--- config.mk ---
export PLATFORM = asap7
export DESIGN_NAME = fetch_unit
export DESIGN_NICKNAME = d
export VERILOG_FILES = /design/src/rtl/fetch_unit.sv
export SDC_FILE = /design/constraint.sdc
export NUM_CORES = 1
export LEC_CHECK = 0
export ABC_AREA = 1
export BUFFER_PORTS_ARGS = -buffer_cell BUFx4_ASAP7_75t_R
export CORE_ASPECT_RATIO = 0.5
export CORE_MARGIN = 1.5
export CORE_UTILIZATION = 45
export CORNER = BC
export DETAILED_ROUTE_END_ITERATION = 7
export GPL_TIMING_DRIVEN = 0
export PLACE_DENSITY = 0.75
export SETUP_SLACK_MARGIN = 50.0
export SLEW_MARGIN = 20
export SYNTH_ARGS = -nofsm -noshare
export SYNTH_HDL_FRONTEND = slang
export SYNTH_SLANG_ARGS = --single-unit
--- constraint.sdc ---
# times in ps, capacitances in fF
create_clock -name i_clk -period 590 [get_ports i_clk]
set_input_delay 118 -clock i_clk [delete_from_list [all_inputs] [get_ports i_clk]]
set_output_delay 118 -clock i_clk [all_outputs]
set_load 2 [all_outputs]
--- src/rtl/fetch_unit.sv ---
// fetch_unit: instruction fetch stage holding the PC, running the iREN/ihit handshake
// and presenting one registered instruction to decode, with redirect and sticky halt.
module fetch_unit #(
    parameter logic [31:0] PC_INIT = 32'h0000_0000,
    parameter logic [5:0]  HALT_OP = 6'b111111
) (
    input  logic        i_clk,
    input  logic        i_nrst,
    output logic        o_iren,
    output logic [31:0] o_iaddr,
    input  logic        i_ihit,
    input  logic [31:0] i_iload,
    input  logic        i_stall,
    input  logic        i_redirect,
    input  logic [31:0] i_redirect_pc,
    output logic [31:0] o_instr,
    output logic        o_instr_valid,
    output logic [31:0] o_npc,
    output logic        o_halt
);
    localparam logic [1:0] RUN    = 2'd0;
    localparam logic [1:0] DRAIN  = 2'd1;
    localparam logic [1:0] HALTED = 2'd2;

    logic [1:0]  r_state;
    logic [31:0] r_pc;
    logic [31:0] r_instr;
    logic [31:0] r_npc;
    logic        r_valid;
    logic        w_accept;
    logic        w_consume;

    assign o_iren        = (r_state == RUN) && !(r_valid && i_stall);
    assign w_accept      = o_iren && i_ihit && !i_redirect;
    assign w_consume     = r_valid && !i_stall;
    assign o_iaddr       = r_pc;
    assign o_instr       = r_instr;
    assign o_instr_valid = r_valid;
    assign o_npc         = r_npc;
    assign o_halt        = r_state == HALTED;

    always_ff @(posedge i_clk) begin
        if (!i_nrst) begin
            r_state <= RUN;
            r_pc    <= PC_INIT;
            r_instr <= '0;
            r_npc   <= '0;
            r_valid <= 1'b0;
        end else if (r_state != HALTED) begin
            // A redirect flushes the held word even under stall and cancels a pending halt.
            if (i_redirect) begin
                r_pc    <= i_redirect_pc & ~32'h3;
                r_valid <= 1'b0;
                r_state <= RUN;
            end else if (w_accept) begin
                r_instr <= i_iload;
                r_npc   <= r_pc + 32'd4;
                r_pc    <= r_pc + 32'd4;
                r_valid <= 1'b1;
                if (i_iload[31:26] == HALT_OP)
                    r_state <= DRAIN;
            end else if (w_consume) begin
                r_valid <= 1'b0;
                if (r_state == DRAIN)
                    r_state <= HALTED;
            end
        end
    end
endmodule

# Word level (Yosys, flattened, before mapping)
# Cells that the tools add are included.
[op_classes]
n_addsub = 1
n_eq_ne = 5
muxes = 10
bitwise_logic = 1
n_reduce_logical = 16
[ops]
columns = ["op", "n"]
rows = [
  ["32-bit 2-to-1 mux", 2],
  ["32-bit by 3-bit adder with 32-bit output (second input constant)", 1],
  ["2-bit 2-to-1 mux", 5],
  ["6-bit == test (second input constant)", 1],
  ["3-bit nonzero test", 2],
  ["1-bit logical AND", 5],
  ["2-bit AND reduction", 2],
  ["4-bit AND reduction", 1],
  ["1-bit zero test", 3],
  ["1-bit 2-to-1 mux", 3],
  ["3-bit by 2-bit inequality test with 1-bit output (second input constant)", 1],
  ["3-bit AND reduction", 1],
  ["2-bit by 1-bit == test with 1-bit output (second input constant)", 1],
  ["2-bit == test (second input constant)", 1],
  ["2-bit zero test", 1],
  ["2-bit inequality test (second input constant)", 1],
  ["2-bit nonzero test", 1],
  ["1-bit NOT", 1],
]
[totals]
reg_bits = 99
inputBits = 69
out_inout_bits = 99
word_cells = 38

# Longest topological paths before layout
[depth]
ltp_word = 7
ltp_mapped = 9
mapped_depth_nobuf = 8

# Worst setup path after synthesis
# OpenSTA, ideal clock, no wires.
[synth_path]
path_type = "input -> register"
start = "input i_redirect"
end = "register r_npc[15], in the netlist o_npc[15]"
setup_time_ps = 15.1
arrival_time_ps = 243.8
path_slack_ps = 331.1
stages = 7
path_cell_list = "BUFx2 > INVx4 > AND4x2 > BUFx6f > BUFx6f > OA21x2 > OA21x2"
[synth_via]
elab_chain_cells = 3
word_cells_on_any_way = 4
classes_between = "bitwise: 1; reduce/logical: 3"
[synth_rtl]
columns = ["element", "line", "text"]
rows = [
  ["from (decl)", "14", "input logic i_redirect,"],
  ["1-bit zero test", "34", "assign w_accept = o_iren && i_ihit && !i_redirect;"],
  ["1-bit logical AND", "34", ""],
  ["3-bit AND reduction (no line) (*)", "n/a", ""],
  ["to (signal assigned)", "57", "r_npc <= r_pc + 32'd4;"],
  ["to (decl)", "28", "logic [31:0] r_npc;"],
]
# Mark *: on every way between the ends. The rest lies on a longest branch, timed or not.
# A chain may end at the register's enable or synchronous reset.

# Worst setup path in the final report
[layout_path]
start = "input i_stall"
end = "output o_iren"
[layout_via]
elab_chain_cells = 3
[layout_rtl]
columns = ["element", "line", "text"]
rows = [
  ["from (decl)", "13", "input logic i_stall,"],
  ["1-bit logical AND", "33", "assign o_iren = (r_state == RUN) && !(r_valid && i_stall);"],
  ["1-bit zero test", "33", ""],
  ["1-bit logical AND", "33", ""],
  ["to (decl)", "9", "output logic o_iren,"],
]
# No other way between the ends.

==> flow_summary.yaml <==
critical_path:
  critical_path.endpoint: "o_iren"
  rr_worst_depth: 8
  crit_arrival_ps: 171
  startpoint_type: "input port"
  cp.required_ps: 472
  path_cells: "BUFx4 -> AOI21x1 -> BUFx4"
  setup.worst_path.class: "in -> out"
  cp-end-kind: "output port"
  cp.depth: 3
  crit_start: "i_stall"
  reg2reg_to: "o_npc[19]"
  critical_path.top_delay_family: "buffers and inverters"
  crit_top_cell: "BUFx4"
  cp_slowest_cell: "BUFx4"
  crit_buf_inv: 2
  rr_startpoint: "o_iaddr[2]"
  rrSetupSlack_ps: 376
  worstPathMaxFanout: 3
  slowest_delay_ps: 22
sta:
  tns_ps: 0
  hold_viol: 0
  rsz0062_at_grt: "false"
  skew_ps: 4.37
  worst_pin_slew_ps: 59.8
  setup_viol: 0
  timing.fmax_mhz: 3460
  slew_viol_final: 0
  relSlewSlack: 0.813
  period_minus_slack_ps: 289
  period_share: 0.489
grt:
  grt_max_degree: 15
  grt_pass1_vias: 6142
  grt-ovfl-total: 0
  gr-usage-all-layers: 0.0901
  grt_pass1_wl_um: 3110
clock_tree:
  post_cts_resized: 0
  clock_latency_ps: 50
  cts.sinks: 95
  cts_tree: "done"
  hold_buffers: 0
  cts_root_buffer: "BUFx4"
  htreeDepth: 3
  cts_setup_buffers: 0
  clkSlewWorstSetupHoldPaths_ps: 21
  cts_buffers: 9
  cts_buffer_depth: 2
final_layout:
  fin_area_um2: 101
  antenna-diode-count: 0
  final_core_util: 0.582
  area_growth_pct: 24.7
  nets: 912
  fin_cells: 914
  drive_above_1_share: 0.411
logic_synthesis:
  synth.cell_area_um2: 80.9
  yosys.area.top_type_share: 0.342
  synthXorXnorAreaFrac: 0.0279
  synth_comb_area_leader: "compound AO/OA/AOI/OAI gates"
  async_flop_share: 0
  ys.flop_type: "DFFHQNx1"
  synth.most_common_cell: "INVx1"
  syn_avg_cell_area_um2: 0.121
  ys_ff_latch: 95
  syn-instance-count: 669
  synth.distinct_cells: 31
  synth-compound-area-share: 0.317
  synth_common_cells: "INVx1, DFFHQNx1, OA21x2, AOI21x1, NAND2x1"
  ys_seq_area_frac: 0.342
  synth_area_leader_cell: "DFFHQNx1"
  synth.area.top_cells: "DFFHQNx1, OA21x2, AOI21x1"
  ys_warn_count: 1
  yosys.area_share.simple: 0.201
  synth_adder_area_share: 0
route:
  drt-total-wl_um: 2010
  first_pass_iters: 3
  postRouteAntennaNets: 0
  vias: 6117
  first_iter_violations: 74
  vias_per_cell: 6.69
  wl_per_cell_um: 2.19
  drc: 0
place:
  dp_cells: 900
  dp_hpwl_um: 1620
  gp_congestion: 0.563
  detailed_place.area_um2: 99.4
  portBuffers: 160
worst_hold_path:
  holdCritPathClass: "reg -> reg"
die:
  start_util: 0.466
  die_width_um: 22.0
  boundaryPins: 168
  die_y_um: 12.5
  num_rows: 34
  core_um2: 174
  die-area_um2: 274
flow_run:
  cap_violations: 0
pwr:
  power_leakage_nw: 61.5
  ir_worst_vdd_v: 0.00203
  p_per_area_mw_per_mm2: 7730
outcome:
  status: "complete, no violations"
[worst min-delay path by stage]
stage	from	depth (start not counted)	slack (ps)	endpoint
after floorplan	o_npc[3]	1	35	o_npc[3]
after global placement	o_npc[4]	1	36	o_npc[4]
after detailed placement	o_npc[5]	1	36	o_npc[5]
after CTS	o_npc[5]	1	37	o_npc[5]
after global routing	o_npc[5]	1	38	o_npc[5]
final	o_npc[5]	1	36	o_npc[5]
[cell type report]
cell class                 count  area [um2]
clock inverter                 2       0.175
tap                           68        1.98
inverter                     115        5.15
tie                            4       0.175
timing repair buffer         160        16.3
multi-input combinational    419        44.1
sequential                    95        27.7
clock buffer                  12        1.39
fill                         959        72.6
buffer                        39        3.89
[registers in the layout, indices dropped and copies added, names as in the netlist]
name / flops
o_iaddr: 30
o_instr: 32
o_instr_valid: 1
o_npc: 30
r_state: 2
[per-stage QoR]
step	hold WS (ps)	setup WS [ps]	total power, mW
after floorplan	35.1	331	0.548
after global placement	36.2	302	0.648
after detailed placement	36.4	302	0.650
after CTS	36.8	302	0.786
after global routing	38.3	300	0.806
final	36.4	301	0.781
[where the power goes]
part	internal, mW	switching [mW]	total [mW]
clock network	0.0585	0.0835	0.142
logic	0.159	0.153	0.312
registers	0.296	0.0306	0.327
[logic make-up after synthesis]
group,count (synthesis)
simple gates,164
other cells,1
xor+xnor,14
buf+inv,154
compound gates,241
flops,95
[worst register-to-register path, stage by stage (launching register included)]
cell and delay, ps:
DFFHQNx1 56, NOR2x2 22, NAND2x2 26, NOR2x2 26, NAND2x2 20, INVx1 15, AOI21x1 15, NOR2x1 15
AOI21x1 10
[routing by layer]
metal	wire [um]	track usage	vias up
M7	0	0	-
M6	0	0	0
M5	125	0.0313	0
M4	215	0.0469	122
M3	894	0.173	347
M2	769	0.189	3183
M1	-	-	2465
[layout by cell type, fill, tap and decap left out, types with 3 or more instances in the layout]
cell type  instances
BUFx2             24
INVx1            110
DFFHQNx1          95
BUFx4            170
TIELOx1            4
NOR3x1             3
AND2x2             5
NOR2x1            59
INVx2              3
NOR2x2             4
OA21x2            95
AOI21x1           75
AO21x1            54
BUFx6f             6
NAND3x1           14
BUFx3              6
OAI21x1           12
AO31x2             4
XOR2x2            12
NAND2x2            6
NAND2x1           68
Note: power is estimated with default switching activity, not from simulation.
